This design was run with a modified .lib file in place of the original IHP SG13G2 PDK's. Gate delays, capacitances and power were changed (see the excerpt below), so these are not the results of the original IHP SG13G2. The PDK's .lef, .gds and wire RC files are unchanged.

## src/rtl/mem_arbiter.sv

```systemverilog
// mem_arbiter: two-requester arbiter (instruction fetch and data port) in
// front of one shared single-port memory. Grants are issued combinationally
// in IDLE; a read moves to RESP where the read data is returned one cycle
// later to the owner of the pending read. Writes complete in the grant cycle.
module mem_arbiter #(
  parameter bit RR_EN      = 1'b0,
  parameter int STARVE_MAX = 4
) (
  input  logic        clk,
  input  logic        rst_n,
  // instruction-fetch port (read only)
  input  logic        if_req,
  input  logic [31:0] if_addr,
  output logic        if_ready,
  output logic        if_rvalid,
  output logic [31:0] if_rdata,
  // data port
  input  logic        d_req,
  input  logic        d_we,
  input  logic [31:0] d_addr,
  input  logic [31:0] d_wdata,
  input  logic [3:0]  d_wmask,
  output logic        d_ready,
  output logic        d_rvalid,
  output logic [31:0] d_rdata,
  // shared memory
  output logic [31:0] mem_addr,
  output logic [31:0] mem_wdata,
  output logic [3:0]  mem_wmask,
  output logic        mem_wen,
  output logic        mem_ren,
  input  logic [31:0] mem_rdata,
  // statistics
  output logic [15:0] conflict_cnt
);

  typedef enum logic {IDLE, RESP} state_t;
  typedef enum logic {OWN_FETCH, OWN_DATA} owner_t;

  // Streak counter only has to reach STARVE_MAX, so size it for that value.
  localparam int SW = (STARVE_MAX < 1) ? 1 : $clog2(STARVE_MAX + 1);
  localparam logic [SW-1:0] STREAK_LIM = SW'(STARVE_MAX);

  state_t        state, state_nxt;
  owner_t        owner, owner_nxt;            // owner of the pending read
  owner_t        last_grant, last_grant_nxt;  // round-robin history
  logic [SW-1:0] streak, streak_nxt;          // consecutive data grants vs waiting fetch
  logic [15:0]   conflict_nxt;

  logic both;
  logic grant_f;
  logic grant_d;

  // Arbitration: decide which requester (if any) is granted this cycle.
  // Grants are suppressed while reset is held so every output reads 0.
  // NOTE: every always_comb output gets a default first so no path through
  // the block leaves it unassigned, which would otherwise infer a latch.
  always_comb begin
    both    = if_req && d_req;
    grant_f = 1'b0;
    grant_d = 1'b0;
    if (rst_n && (state == IDLE)) begin
      if (both) begin
        if (RR_EN) grant_d = (last_grant == OWN_FETCH);
        else       grant_d = (streak != STREAK_LIM);
        grant_f = !grant_d;
      end else begin
        grant_f = if_req;
        grant_d = d_req;
      end
    end
  end

  // FSM next state, handshakes and memory drive for the granted requester.
  always_comb begin
    state_nxt = state;
    owner_nxt = owner;
    if_ready  = 1'b0;
    d_ready   = 1'b0;
    mem_addr  = 32'h0;
    mem_wdata = 32'h0;
    mem_wmask = 4'h0;
    mem_wen   = 1'b0;
    mem_ren   = 1'b0;
    unique case (state)
      IDLE: begin
        if (grant_f) begin
          if_ready  = 1'b1;
          mem_addr  = {if_addr[31:2], 2'b00};  // fetches are word aligned
          mem_ren   = 1'b1;
          owner_nxt = OWN_FETCH;
          state_nxt = RESP;
        end else if (grant_d) begin
          d_ready  = 1'b1;
          mem_addr = d_addr;
          if (d_we) begin
            // An all-zero mask is still a full write transaction.
            mem_wdata = d_wdata;
            mem_wmask = d_wmask;
            mem_wen   = 1'b1;
          end else begin
            mem_ren   = 1'b1;
            owner_nxt = OWN_DATA;
            state_nxt = RESP;
          end
        end
      end
      RESP: state_nxt = IDLE;
      default: state_nxt = IDLE;
    endcase
  end

  // Read-data return: valid only in RESP for the pending read's owner.
  always_comb begin
    if_rvalid = (state == RESP) && (owner == OWN_FETCH);
    d_rvalid  = (state == RESP) && (owner == OWN_DATA);
    if_rdata  = if_rvalid ? mem_rdata : 32'h0;
    d_rdata   = d_rvalid  ? mem_rdata : 32'h0;
  end

  // Fairness bookkeeping: starvation streak, last grant, contention count.
  always_comb begin
    if (grant_f || !if_req)                      streak_nxt = '0;
    else if (grant_d && (streak != STREAK_LIM))  streak_nxt = streak + 1'b1;
    else                                         streak_nxt = streak;

    if (grant_f)      last_grant_nxt = OWN_FETCH;
    else if (grant_d) last_grant_nxt = OWN_DATA;
    else              last_grant_nxt = last_grant;

    if ((state == IDLE) && both && (conflict_cnt != 16'hFFFF))
      conflict_nxt = conflict_cnt + 16'd1;
    else
      conflict_nxt = conflict_cnt;
  end

  // State registers; reset drops any pending read and clears statistics.
  // NOTE: sequential state uses non-blocking assignments so every register
  // samples the pre-edge values regardless of statement order.
  always_ff @(posedge clk or negedge rst_n) begin
    if (!rst_n) begin
      state        <= IDLE;
      owner        <= OWN_FETCH;
      last_grant   <= OWN_FETCH;
      streak       <= '0;
      conflict_cnt <= 16'h0;
    end else begin
      state        <= state_nxt;
      owner        <= owner_nxt;
      last_grant   <= last_grant_nxt;
      streak       <= streak_nxt;
      conflict_cnt <= conflict_nxt;
    end
  end

endmodule

```

## config.mk

```make
export PLATFORM = ihp-sg13g2
export DESIGN_NAME = mem_arbiter
export DESIGN_NICKNAME = d
export VERILOG_FILES = /design/src/rtl/mem_arbiter.sv
export SDC_FILE = /design/constraint.sdc
export NUM_CORES = 1
export LEC_CHECK = 0
export BUFFER_PORTS_ARGS = -buffer_cell sg13g2_buf_2
export CORE_UTILIZATION = 36
export CTS_CLUSTER_DIAMETER = 120
export DETAILED_ROUTE_END_ITERATION = 10
export LIB_FILES = /design/modified/sg13g2_stdcell_typ_1p20V_25C.lib
export PLACE_DENSITY = 0.83
export SYNTH_ARGS = -nofsm -noshare
export SYNTH_HDL_FRONTEND = slang
export SYNTH_SLANG_ARGS = --single-unit
```

## constraint.sdc

```tcl
create_clock -name clk -period 1.8 [get_ports clk]
set_clock_uncertainty 0.05 [all_clocks]
set_input_delay 0.09 -clock clk [delete_from_list [all_inputs] [get_ports clk]]
set_output_delay 0.09 -clock clk [all_outputs]
set_load 0.02 [all_outputs]
```

## ihp-sg13g2_excerpts/config.mk

```make
# From ihp-sg13g2/config.mk (excerpt)
# The design's config.mk overrides what is set with ?=.
export DONT_USE_CELLS += \
sg13g2_lgcp_1 \
sg13g2_sighold \
sg13g2_slgcp_1 \
sg13g2_dfrbp_2
export CORE_MARGIN ?= 17.5
export PLACE_DENSITY ?= 0.65
export MIN_ROUTING_LAYER    ?= Metal2
export MAX_ROUTING_LAYER    ?= Metal5
```

## ihp-sg13g2_excerpts/tech.lef

```lef
# From ihp-sg13g2/lef/sg13g2_tech.lef (excerpt)
LAYER Metal2
  TYPE ROUTING ;
  DIRECTION VERTICAL ;
  PITCH 0.48 ;
  WIDTH 0.20 ;
END Metal2
LAYER Metal3
  TYPE ROUTING ;
  DIRECTION HORIZONTAL ;
  PITCH 0.42 ;
  WIDTH 0.20 ;
END Metal3
LAYER Metal4
  TYPE ROUTING ;
  DIRECTION VERTICAL ;
  PITCH 0.48 ;
  WIDTH 0.20 ;
END Metal4
LAYER Metal5
  TYPE ROUTING ;
  DIRECTION HORIZONTAL ;
  PITCH 0.42 ;
  WIDTH 0.20 ;
END Metal5
# From ihp-sg13g2/lef/sg13g2_stdcell.lef (excerpt)
SITE CoreSite
  CLASS CORE ;
  SIZE 0.48 BY 3.78 ;
END CoreSite
```

## ihp-sg13g2_excerpts/setRC.tcl

```tcl
# From ihp-sg13g2/setRC.tcl (excerpt)
# kohm/um and pF/um, for estimates until the routed wires are extracted.
set_layer_rc -layer Metal2 -resistance 2.53519E-03 -capacitance 1.69121E-04
set_layer_rc -layer Metal3 -resistance 1.54329E-03 -capacitance 1.82832E-04
set_layer_rc -layer Metal4 -resistance 6.31424E-04 -capacitance 1.66454E-04
set_layer_rc -layer Metal5 -resistance 6.84051E-04 -capacitance 8.57431E-05
set_wire_rc -signal -resistance 2.07259E-03 -capacitance 1.73072E-04
set_wire_rc -clock -resistance 2.48603E-03 -capacitance 1.44812E-04
```

## ihp-sg13g2_excerpts/modified/cells.lib

```liberty
/* modified .lib: these are not the original PDK's values */
/* An excerpt, not the whole library; the values are the modified ones that the flow read. Cells:
   for some kinds of gate, the type with the most instances after synthesis of the first run. Some
   cells of the worst setup path after synthesis of the first run are included. Some of that path's
   arcs have their delay table, with only the index points near the path's slews and loads. The
   other tables are samples, cut to their first index points. Everything else is left out. */
/* /design/modified/sg13g2_stdcell_typ_1p20V_25C.lib (modified) */
library (sg13g2_stdcell_typ_1p20V_25C) {
  delay_model : table_lookup;
  capacitive_load_unit (1,pf);
  leakage_power_unit : "1pW";
  time_unit : "1ns";
  voltage_unit : "1V";
  nom_voltage : 1.2;
  power_lut_template (POWER_7x7ds1) {
    variable_1 : input_transition_time;
    variable_2 : total_output_net_capacitance;
  }
  lu_table_template (TIMING_DELAY_7x7ds1) {
    variable_1 : input_net_transition;
    variable_2 : total_output_net_capacitance;
  }
  power_lut_template (passive_POWER_7x1ds1) {
    variable_1 : input_transition_time;
  }
  cell (sg13g2_a21oi_1) {
    area : 9.072;
    cell_leakage_power : 164.847;
    pin (Y) {
      direction : "output";
      function : "!((A1*A2)+B1)";
      max_capacitance : 0.3;
      timing () {
        related_pin : "A1";
        timing_sense : negative_unate;
        timing_type : combinational;
        cell_rise (TIMING_DELAY_7x7ds1) {
          index_1 ("0.0186, 0.0966, 0.174");
          index_2 ("0.001, 0.0234, 0.039");
          values ( \
            "0.0591069, 0.225166, 0.338607", \
            "0.0915362, 0.266064, 0.38004", \
            "0.109288, 0.30045, 0.415876" \
          );
        }
      }
    }
    pin (A1) {
      direction : "input";
      capacitance : 0.00397837;
      rise_capacitance : 0.00394141;
      fall_capacitance : 0.00401533;
    }
    pin (A2) {
      direction : "input";
      capacitance : 0.00402533;
      rise_capacitance : 0.00408648;
      fall_capacitance : 0.00396417;
    }
    pin (B1) {
      direction : "input";
      capacitance : 0.00379934;
      rise_capacitance : 0.00389242;
      fall_capacitance : 0.00370628;
    }
  }
  cell (sg13g2_and2_1) {
    area : 9.072;
    cell_leakage_power : 203.663;
    pin (X) {
      direction : "output";
      function : "(A*B)";
      max_capacitance : 0.3;
      timing () {
        related_pin : "B";
        timing_sense : positive_unate;
        timing_type : combinational;
        cell_rise (TIMING_DELAY_7x7ds1) {
          index_1 ("0.0186, 0.0966, 0.174, 0.3294");
          index_2 ("0.001, 0.0234");
          values ( \
            "0.131099, 0.258458", \
            "0.188297, 0.317116", \
            "0.227291, 0.358326", \
            "0.283538, 0.419243" \
          );
        }
      }
      internal_power () {
        related_pin : "B";
        rise_power (POWER_7x7ds1) {
          index_1 ("0.0186, 0.0966, 0.174");
          index_2 ("0.001, 0.0234");
          values ( \
            "0.0089793, 0.00944177", \
            "0.00869601, 0.00911", \
            "0.0086444, 0.0089895" \
          );
        }
      }
    }
    pin (A) {
      direction : "input";
      capacitance : 0.00221203;
      rise_capacitance : 0.0022136;
      fall_capacitance : 0.00221044;
    }
    pin (B) {
      direction : "input";
      capacitance : 0.00220642;
      rise_capacitance : 0.00225286;
      fall_capacitance : 0.00215998;
    }
  }
  cell (sg13g2_and3_1) {
    area : 12.7008;
    pin (X) {
      direction : "output";
      function : "(A*B*C)";
      max_capacitance : 0.3;
      timing () {
        related_pin : "B";
        timing_sense : positive_unate;
        timing_type : combinational;
        cell_rise (TIMING_DELAY_7x7ds1) {
          index_1 ("0.0186, 0.0966");
          index_2 ("0.001, 0.0234");
          values ( \
            "0.183344, 0.322958", \
            "0.240095, 0.381043" \
          );
        }
      }
    }
    pin (A) {
      direction : "input";
      capacitance : 0.00220608;
      rise_capacitance : 0.00219988;
      fall_capacitance : 0.00221226;
    }
    pin (B) {
      direction : "input";
      capacitance : 0.00218754;
      rise_capacitance : 0.00222418;
      fall_capacitance : 0.00215089;
    }
    pin (C) {
      direction : "input";
      capacitance : 0.00219456;
      rise_capacitance : 0.00224165;
      fall_capacitance : 0.00214746;
    }
  }
  cell (sg13g2_buf_1) {
    area : 7.2576;
    cell_leakage_power : 175.404;
    pin (X) {
      direction : "output";
      function : "A";
      max_capacitance : 0.3;
    }
    pin (A) {
      direction : "input";
      capacitance : 0.00248973;
      rise_capacitance : 0.002522;
      fall_capacitance : 0.00245746;
    }
  }
  cell (sg13g2_buf_8) {
    area : 23.5872;
    pin (X) {
      direction : "output";
      function : "A";
      max_capacitance : 2.4;
      timing () {
        related_pin : "A";
        timing_sense : positive_unate;
        timing_type : combinational;
        cell_rise (TIMING_DELAY_7x7ds1) {
          index_1 ("0.0186, 0.0966, 0.174");
          index_2 ("0.001, 0.1872");
          values ( \
            "0.0871578, 0.200789", \
            "0.146138, 0.261604", \
            "0.184511, 0.303039" \
          );
        }
      }
    }
    pin (A) {
      direction : "input";
      capacitance : 0.00942236;
      rise_capacitance : 0.00957974;
      fall_capacitance : 0.00926499;
    }
  }
  cell (sg13g2_dfrbpq_1) {
    area : 48.9888;
    cell_leakage_power : 1046.56;
    pin (Q) {
      direction : "output";
      function : "IQ";
      max_capacitance : 0.3;
      timing () {
        related_pin : "CLK";
        timing_sense : non_unate;
        timing_type : rising_edge;
        cell_fall (TIMING_DELAY_7x7ds1) {
          index_1 ("0.0186, 0.0966");
          index_2 ("0.001, 0.0234, 0.039");
          values ( \
            "0.155828, 0.211209, 0.246168", \
            "0.193813, 0.249322, 0.284419" \
          );
        }
      }
    }
    pin (CLK) {
      direction : "input";
      capacitance : 0.00276968;
      rise_capacitance : 0.00296935;
      fall_capacitance : 0.00253673;
      internal_power () {
        rise_power (passive_POWER_7x1ds1) {
          index_1 ("0.0186, 0.0966, 0.174");
          values ( \
            "0.0112677, 0.0108737, 0.0109006" \
          );
        }
      }
    }
    pin (D) {
      direction : "input";
      capacitance : 0.00141962;
      rise_capacitance : 0.00140953;
      fall_capacitance : 0.00142972;
    }
    pin (RESET_B) {
      direction : "input";
      capacitance : 0.00508666;
      rise_capacitance : 0.00509659;
      fall_capacitance : 0.00507838;
    }
    ff (IQ,IQN) {
      clear : "RESET_B'";
      clocked_on : "CLK";
      next_state : "D";
    }
  }
  cell (sg13g2_inv_1) {
    area : 5.4432;
    cell_leakage_power : 105.215;
    pin (Y) {
      direction : "output";
      function : "!(A)";
      max_capacitance : 0.3;
      timing () {
        related_pin : "A";
        timing_sense : negative_unate;
        timing_type : combinational;
        cell_rise (TIMING_DELAY_7x7ds1) {
          index_1 ("0.0186, 0.0966");
          index_2 ("0.001, 0.0234, 0.039");
          values ( \
            "0.034343, 0.141778, 0.213989", \
            "0.0665218, 0.212723, 0.287811" \
          );
        }
      }
    }
    pin (A) {
      direction : "input";
      capacitance : 0.00375636;
      rise_capacitance : 0.00382415;
      fall_capacitance : 0.00368858;
    }
  }
  cell (sg13g2_mux2_1) {
    area : 18.144;
    cell_leakage_power : 517.312;
    pin (X) {
      direction : "output";
      function : "(!S*A0)+(S*A1)";
      max_capacitance : 0.3;
      timing () {
        related_pin : "A0";
        timing_sense : positive_unate;
        timing_type : combinational;
        cell_rise (TIMING_DELAY_7x7ds1) {
          index_1 ("0.0186, 0.0966, 0.174");
          index_2 ("0.001, 0.0234");
          values ( \
            "0.132196, 0.250364", \
            "0.191621, 0.310345", \
            "0.232058, 0.352277" \
          );
        }
      }
    }
    pin (A0) {
      direction : "input";
      capacitance : 0.00239127;
      rise_capacitance : 0.00242779;
      fall_capacitance : 0.00235475;
    }
    pin (A1) {
      direction : "input";
      capacitance : 0.00248076;
      rise_capacitance : 0.00251713;
      fall_capacitance : 0.0024444;
    }
    pin (S) {
      direction : "input";
      capacitance : 0.00434327;
      rise_capacitance : 0.00438307;
      fall_capacitance : 0.00430347;
    }
  }
  cell (sg13g2_nand3_1) {
    area : 9.072;
    cell_leakage_power : 139.496;
    pin (Y) {
      direction : "output";
      function : "!(A*B*C)";
      max_capacitance : 0.3;
      timing () {
        related_pin : "A";
        timing_sense : negative_unate;
        timing_type : combinational;
        cell_rise (TIMING_DELAY_7x7ds1) {
          index_1 ("0.0186, 0.0966");
          index_2 ("0.001, 0.0234, 0.039");
          values ( \
            "0.0325356, 0.113522, 0.168435", \
            "0.0626036, 0.168107, 0.224786" \
          );
        }
      }
      internal_power () {
        related_pin : "C";
        rise_power (POWER_7x7ds1) {
          index_1 ("0.0186, 0.0966, 0.174");
          index_2 ("0.001, 0.0234");
          values ( \
            "0.00307345, 0.00308902", \
            "0.002796, 0.00294959", \
            "0.00287426, 0.00287588" \
          );
        }
      }
    }
    pin (A) {
      direction : "input";
      capacitance : 0.00357091;
      rise_capacitance : 0.00361552;
      fall_capacitance : 0.00352631;
    }
    pin (B) {
      direction : "input";
      capacitance : 0.00373177;
      rise_capacitance : 0.00386249;
      fall_capacitance : 0.00360105;
    }
    pin (C) {
      direction : "input";
      capacitance : 0.00369417;
      rise_capacitance : 0.00384431;
      fall_capacitance : 0.00354403;
    }
  }
  cell (sg13g2_nor2_1) {
    area : 7.2576;
    cell_leakage_power : 197.358;
    pin (Y) {
      direction : "output";
      function : "!(A+B)";
      max_capacitance : 0.3;
    }
    pin (A) {
      direction : "input";
      capacitance : 0.00291905;
      rise_capacitance : 0.00289169;
      fall_capacitance : 0.00294641;
    }
    pin (B) {
      direction : "input";
      capacitance : 0.0028023;
      rise_capacitance : 0.00287306;
      fall_capacitance : 0.00273153;
    }
  }
  cell (sg13g2_nor2b_2) {
    area : 12.7008;
    pin (Y) {
      direction : "output";
      function : "!(A+!B_N)";
      max_capacitance : 0.6;
      timing () {
        related_pin : "A";
        timing_sense : negative_unate;
        timing_type : combinational;
        cell_rise (TIMING_DELAY_7x7ds1) {
          index_1 ("0.0186, 0.0966");
          index_2 ("0.001, 0.0468");
          values ( \
            "0.0556066, 0.302122", \
            "0.0928626, 0.36606" \
          );
        }
      }
    }
    pin (A) {
      direction : "input";
      capacitance : 0.00544478;
      rise_capacitance : 0.00559486;
      fall_capacitance : 0.00529472;
    }
    pin (B_N) {
      direction : "input";
      capacitance : 0.00257325;
      rise_capacitance : 0.00261602;
      fall_capacitance : 0.00253048;
    }
  }
  cell (sg13g2_o21ai_1) {
    area : 9.072;
    cell_leakage_power : 148.169;
    pin (Y) {
      direction : "output";
      function : "!((A1+A2)*B1)";
      max_capacitance : 0.3;
      timing () {
        related_pin : "A1";
        timing_sense : negative_unate;
        timing_type : combinational;
        cell_rise (TIMING_DELAY_7x7ds1) {
          index_1 ("0.0186, 0.0966");
          index_2 ("0.001, 0.0234");
          values ( \
            "0.0715204, 0.239281", \
            "0.102023, 0.273954" \
          );
        }
      }
    }
    pin (A1) {
      direction : "input";
      capacitance : 0.00428187;
      rise_capacitance : 0.00439951;
      fall_capacitance : 0.00416423;
    }
    pin (A2) {
      direction : "input";
      capacitance : 0.00424256;
      rise_capacitance : 0.00447998;
      fall_capacitance : 0.00400515;
    }
    pin (B1) {
      direction : "input";
      capacitance : 0.00407623;
      rise_capacitance : 0.00419052;
      fall_capacitance : 0.00396194;
    }
  }
  cell (sg13g2_or3_1) {
    area : 12.7008;
    cell_leakage_power : 135.335;
    pin (X) {
      direction : "output";
      function : "(A+B+C)";
      max_capacitance : 0.3;
      timing () {
        related_pin : "A";
        timing_sense : positive_unate;
        timing_type : combinational;
        cell_rise (TIMING_DELAY_7x7ds1) {
          index_1 ("0.0186, 0.0966");
          index_2 ("0.001, 0.0234");
          values ( \
            "0.0723032, 0.148061", \
            "0.118095, 0.194294" \
          );
        }
      }
    }
    pin (A) {
      direction : "input";
      capacitance : 0.00339844;
      rise_capacitance : 0.0034123;
      fall_capacitance : 0.00338459;
    }
    pin (B) {
      direction : "input";
      capacitance : 0.0033112;
      rise_capacitance : 0.00335934;
      fall_capacitance : 0.00326305;
    }
    pin (C) {
      direction : "input";
      capacitance : 0.00314803;
      rise_capacitance : 0.0032742;
      fall_capacitance : 0.00302188;
    }
  }
  cell (sg13g2_xnor2_1) {
    area : 14.5152;
    cell_leakage_power : 449.912;
    pin (Y) {
      direction : "output";
      function : "!(A^B)";
      max_capacitance : 0.3;
      timing () {
        related_pin : "A";
        timing_sense : non_unate;
        timing_type : combinational;
        cell_rise (TIMING_DELAY_7x7ds1) {
          index_1 ("0.0186, 0.0966");
          index_2 ("0.001, 0.0234, 0.039");
          values ( \
            "0.0766985, 0.262845, 0.389649", \
            "0.115532, 0.308202, 0.435519" \
          );
        }
      }
    }
    pin (A) {
      direction : "input";
      capacitance : 0.00612775;
      rise_capacitance : 0.00616393;
      fall_capacitance : 0.00609157;
    }
    pin (B) {
      direction : "input";
      capacitance : 0.00554626;
      rise_capacitance : 0.00556947;
      fall_capacitance : 0.00552304;
    }
  }
}
```

(results with the modified .lib)
# --- Cells and area after synthesis of the first run, for the excerpt's cell types ---
synth_cells_by_type:
  columns: ["cell_type", "n", "total_area_um2"]
  rows:
  - ["and2_1", 109, 988.8]
  - ["inv_1", 39, 212.3]
  - ["nand3_1", 36, 326.6]
  - ["o21ai_1", 34, 308.4]
  - ["dfrbpq_1", 21, 1028.8]
  - ["buf_1", 18, 130.6]
  - ["nor2_1", 12, 87.1]
  - ["a21oi_1", 11, 99.8]
  - ["buf_8", 4, 94.3]
  - ["mux2_1", 3, 54.4]
  - ["xnor2_1", 3, 43.5]
  - ["or3_1", 2, 25.4]
  - ["and3_1", 1, 12.7]
  - ["nor2b_2", 1, 12.7]
  - ["types not in the excerpt (15)", 32, 332.0]
  - ["total", 326, 3757.6]

# --- Cell delays on the worst setup path before layout of the first run ---
# OpenSTA, ideal clock, no wires.
synth_path_start:
  kind: "reg-to-output"
  launch_clock_arrival_ns: 0.0000
synth_path_arcs:
  columns: ["cell_type", "pins", "edge_in_out", "input_slew_ns", "fanout", "load_cap_pF", "cell_delay_ns"]
  rows:
  - ["dfrbpq_1", "CLK->Q", "rise->fall", 0.0000, 4, 0.0124, 0.1749]
  - ["nor2b_2", "A->Y", "fall->rise", 0.0476, 6, 0.0209, 0.1809]
  - ["and2_1", "B->X", "rise->rise", 0.1923, 1, 0.0029, 0.2452]
  - ["buf_2", "A->X", "rise->rise", 0.0565, 7, 0.0199, 0.1613]
  - ["and3_1", "B->X", "rise->rise", 0.0824, 1, 0.0096, 0.2837]
  - ["buf_8", "A->X", "rise->rise", 0.1070, 10, 0.0445, 0.1784]
  - ["buf_8", "A->X", "rise->rise", 0.0608, 10, 0.0403, 0.1433]
  - ["and2_1", "B->X", "rise->rise", 0.0547, 1, 0.0200, 0.2662]
synth_capture:
  t_arrival_ns: 1.6338
  required_ns: 1.6600
  path_slack_ns: 0.0262

(results with the modified .lib)
==> results.yml, run 1 <==
flow_run:
  maxCapViolations: 0
logic_synthesis:
  synthMuxAreaShare: 0.0145
  synth_top_area_share: 0.274
  ys_ff_latch: 21
  syn_avg_cell_area_um2: 11.5
  synth_comb_area_leader: "simple AND/OR/NAND/NOR gates"
  synth_area_leaders: "dfrbpq_1, and2_1, nand3_1, o21ai_1, inv_1"
  synth-main-ff-cell: "dfrbpq_1"
  yosysTopAreaCell: "dfrbpq_1"
  synthXorXnorAreaFrac: 0.0193
  synth_nets: 463
  synth-simple-area-share: 0.455
  syn_inst: 326
  ys_seq_area_frac: 0.274
  synth_compound_area_frac: 0.118
  yosysWarnings: 1
  synth_cell_types: 29
  syn_area_um2: 3760
layout:
  fin_area_um2: 7530
  nets: 808
  fin_util: 0.753
  diodes: 0
  final_common_cell: "buf_2"
  final_cell_mix: "buf_2, and2_1, inv_1, nand3_1"
  syn_to_final_growth_pct: 100
  fillers: 479
  fin_cells: 672
  drive_gt1_frac: 0.528
placed_design:
  dpl.hpwl_um: 15300
  dpl_cell_area_um2: 6560
  portBuffers: 288
  dp_slack_ns: -0.143
  dp_cells: 640
  gp_congestion: 0.696
critical_path:
  crit_chain: "nor2b_2 > and2_2 > and3_2 > buf_8 > buf_1 > and2_1 > buf_2"
  critPathCaptureType: "output pin"
  cp.arrival_ns: 1.94
  worstPathMaxFanout: 5
  startpoint: "state"
  critPathKind: "reg2out"
  startpoint_type: "register"
  r2r-start: "state"
  slowest_stage: "and3_2"
  crit_path_max_incr_delay_ns: 0.37
  rrSetupSlack_ns: 0.06
  crit_required_ns: 1.66
clocking:
  cts_tree: "built"
  cts.path.max_buffers: 2
  cts_sinks: 21
  cts_buffers: 5
  h-tree-depth: 2
  path_clk_slew_ns: 0.06
  clkLatencyLatePin_ns: 0.32
  cts-root-buf: "buf_4"
  cts_hold_buf: 0
drt:
  drt-initial-drc-count: 295
  post-route-drc-count: 0
  dr.pass1.iters: 5
  ant_nets: 0
  via_count: 3477
  wire_per_inst_um: 27.2
  totalWireLength_um: 18300
  viasPerCell: 5.17
die:
  die_height_um: 137
  num_rows: 26
  io_pins: 291
  core-area_um2: 10000
  taps: 0
  die_w_um: 137
  initial_utilization: 0.376
  die-area_um2: 18800
timing:
  hold_viol: 0
  worst_pin_slew_ns: 0.379
  fin_crit_sh: 1.16
  finalSetupViolCount: 71
  setup_slack_ns: -0.280
  finalSetupTns_ns: -12.04
  worst_slew_margin_rel: 0.849
  final_max_slew_viol_count: 0
  max_clock_freq_mhz: 481
  fin_crit_ns: 2.08
  whs_ns: 0.0995
  rsz0062_at_grt: "yes"
  drv_fanout: 0
global_route:
  grt_pass1_wl_um: 25500
  grt_pass1_vias: 3258
  grt_max_degree: 9
  grt_use_metal3: 0.190
  use_metal4: 0
  grt_antenna_before_repair: 0
  grt-busiest-layer: "Metal2"
  gr-total-overflow: 0
  grt_usage: 0.122
  use_metal2: 0.313
power_and_ir_drop:
  leakagePower_nw: 357
  total_power_mw: 1.83
  p_per_area_nw_per_um2: 243
  ir_drop_uv: 3970
hold_path:
  hp-class: "in2reg"
  min_from: "d_we"
outcome:
  status: "finished with violations"
  violations: "setup timing"
[flip-flops by register name, summed over array words and instances, names as in the netlist]
signal        flops
conflict_cnt     16
streak            3
owner             1
state             1
[final timing paths]
check	cells past startpoint	end
setup / recovery	7	mem_wdata[25]
hold / removal	3	state
min in group asynchronous	2	conflict_cnt[4]
hold reg to reg	1	conflict_cnt[12]
setup reg to reg	7	conflict_cnt[6]
max in group asynchronous	3	conflict_cnt[15]
[layer usage]
layer	vias up	share of wire	routed length, µm
Metal1	1751	-	-
Metal2	1599	0.52	9500
Metal3	127	0.44	8040
Metal4	0	0.042	772
Metal5	-	0	0
[what timing repair did]
action,CTS,global route
setup buffers,14,12
gates resized for setup,55,45
setup endpoints to repair,100,138
pin swaps,29,60
[cells in the mapped netlist (all sizes together) (3+ instances only)]
cell type	n
and2	109
nor3	8
a21oi	11
nand3	36
nand2b	4
o21ai	34
inv	39
mux2	3
nor2b	4
xnor2	3
buf	23
dfrbpq	21
nand2	4
nor2	12
[cells by family (layout without fill, tap and decap cells)]
| group | after synthesis | after routing |
|---|---|---|
| DFF | 21 | 21 |
| xor gates and xnor gates | 5 | 5 |
| and+or+nand+nor | 187 | 187 |
| buffers and inverters | 62 | 408 |
| muxes | 3 | 3 |
| AOI/OAI and AO/OA | 48 | 48 |
[worst max-delay path: cells and delay by family, from the launching register on]
kind | cells | cell delay [ns]
and+or+nand+nor | 4 | 0.90
DFF | 1 | 0.21
buffers and inverters | 3 | 0.52
[power breakdown]
part	internal, mW	switching [mW]
combinational	0.394	0.388
sequential	0.742	0.0582
clock	0.137	0.109
[layout make-up]
class,count,area [µm²],area share
inverters,39,225,0.0299
repair buffers,361,3830,0.508
clock buffers,8,99.8,0.0132
flip-flops and latches,21,1030,0.137
multi-input cells,243,2350,0.311
No activity file was read; power rests on OpenSTA's default activity.
==> run 2, diff against run 1 <==
REMOVE_ABC_BUFFERS = 1   (was default)
(results with the modified .lib)
==> run 2 against run 1 <==
The flow still finishes with violations (setup timing). Setup slack got worse by 0.010 ns. Register-to-register slack gained 0.05 ns. Final area is 1.5% lower. Hold slack better by 0.0028 ns. Fmax shrank 0.49%. Combinational power is 2.7% lower. Sequential share of layout area grew 0.21 points. Utilization down 1.1 points. First-iteration DRC count shrank 40%. Power is 0.84% lower. Clock power hardly changed. Critical path type unchanged.
==> results.yml, run 2 (synthesized netlist as in run 1, its figures left out) <==
critical_path:
  cp.buffers_inverters: 3
  critPathCaptureType: "output pin"
  cp.arrival_ns: 1.95
  reg2regPathDepth: 5
  r2r-start: "conflict_cnt[5]"
  crit_chain: "nor2b_2 > and2_1 > and3_2 > buf_1 > buf_2 > and2_1 > buf_2"
  worstPathMaxFanout: 5
  crit_required_ns: 1.66
  worstReg2RegEnd: "conflict_cnt[13]"
  rrSetupSlack_ns: 0.11
  critical_path.top_delay_family: "simple AND/OR/NAND/NOR gates"
  startpoint: "state"
  startpoint_type: "register"
  crit_path_max_incr_delay_ns: 0.39
  critPathKind: "reg2out"
  slowest_stage: "and3_2"
power_and_ir_drop:
  p_per_area_nw_per_um2: 244
  ir_drop_uv: 3330
  leakagePower_nw: 364
flow_run:
  maxCapViolations: 0
layout:
  reg_top3: "conflict_cnt: 16 flops, streak: 3 flops"
  largest_reg_flops: 16
  syn_to_final_growth_pct: 97.4
  drive_gt1_frac: 0.533
  nets: 802
  regMostFlops: "conflict_cnt"
  final_cell_mix: "buf_2, and2_1, inv_1, nand3_1, o21ai_1"
  diodes: 0
  final_common_cell: "buf_2"
  fin_util: 0.742
  fillers: 486
die:
  die-area_um2: 18800
  die_w_um: 137
  io_pins: 291
  taps: 0
  num_rows: 26
  core-area_um2: 10000
  die_height_um: 137
  initial_utilization: 0.376
timing:
  fin_crit_sh: 1.16
  hold_viol: 0
  final_max_slew_viol_count: 0
  worst_pin_slew_ns: 0.370
  worst_slew_margin_rel: 0.852
  rsz0062_at_grt: "yes"
  max_clock_freq_mhz: 478
  drv_fanout: 0
  setup_slack_ns: -0.290
  fin_crit_ns: 2.09
  finalSetupViolCount: 117
placed_design:
  dpl.hpwl_um: 15200
  portBuffers: 288
  dp_slack_ns: -0.184
  gp_congestion: 0.647
clocking:
  cts-root-buf: "buf_4"
  cts_sinks: 21
  clkLatencyLatePin_ns: 0.33
  cts_hold_buf: 0
  path_clk_slew_ns: 0.07
  cts.path.max_buffers: 2
  h-tree-depth: 2
  cts_tree: "built"
  cts_buffers: 5
drt:
  totalWireLength_um: 18200
  viasPerCell: 5.18
  post-route-drc-count: 0
  drt-initial-drc-count: 177
  wire_per_inst_um: 27.4
  ant_nets: 0
  via_count: 3447
  dr.pass1.iters: 4
global_route:
  grt_antenna_before_repair: 0
  grt_pass1_vias: 3328
  grt_usage: 0.124
  gr-total-overflow: 0
  grt_pass1_wl_um: 25700
  grt_max_degree: 9
hold_path:
  min_path_cells: 3
  hp-class: "in2reg"
  min_to: "state"
  min_from: "d_we"
outcome:
  violations: "setup timing"
  status: "finished with violations"
-- run 2: changes by cell type in the layout (fill, tap and decap cells not counted), sizes merged --
| cell | before | now |
|---|---|---|
| buf | 369 | 363 |
-- run 2: metal layers --
| layer | GRT usage | wire [µm] | vias to the layer above |
|---|---|---|---|
| Metal3 | 0.200 | 8390 | 101 |
| Metal5 | 0 | 0 | - |
| Metal2 | 0.310 | 9340 | 1617 |
| Metal4 | 0 | 498 | 0 |
| Metal1 | - | - | 1729 |
-- run 2: stage by stage --
| step | instance area, µm² | hold slack [ns] | setup TNS [ns] | cells | power (mW) |
|---|---|---|---|---|---|
| after floorplan | 3520 | 0.138 | -70.14 | 303 | 1.11 |
| after global placement | 6550 | 0.273 | -4.04 | 638 | 1.45 |
| after detailed placement | 6550 | 0.292 | -5.98 | 638 | 1.47 |
| after CTS | 7050 | 0.0859 | -11.84 | 657 | 1.77 |
| after global routing | 7420 | 0.0975 | -34.05 | 666 | 1.91 |
| final | 7420 | 0.102 | -15.34 | 666 | 1.81 |
-- run 2: repair_timing --
action,in CTS,in global routing
setup endpoints to repair,131,146
pin swaps,36,16
setup buffers,11,9
resized for setup,51,34
-- run 2: final cells by class --
class | count | area (µm²) | share of cell area
Clock buffer | 8 | 99.8 | 0.0135
Inverter | 39 | 214 | 0.0289
Multi-Input combinational cell | 243 | 2340 | 0.315
Sequential cell | 21 | 1030 | 0.139
Timing Repair Buffer | 355 | 3740 | 0.504
-- run 2: worst min-delay path, cell delays in order --
cell and delay [ns]:
buf_2 0.10, nand3b_1 0.13, nand2_2 0.12
-- run 2: worst max path at each step --
stage,endpoint,cells past startpoint
6_report,mem_wmask[1],7
5_1_grt,mem_wmask[1],7
4_1_cts,mem_wdata[4],7
3_5_place_dp,mem_addr[29],9
3_3_place_gp,mem_addr[5],9
2_1_floorplan,mem_wdata[0],4
-- run 2: where the power goes --
| part | internal, mW | switching (mW) |
|---|---|---|
| Sequential | 0.742 | 0.0618 |
| Clock | 0.137 | 0.111 |
| Combinational | 0.380 | 0.381 |
| Total | 1.26 | 0.553 |
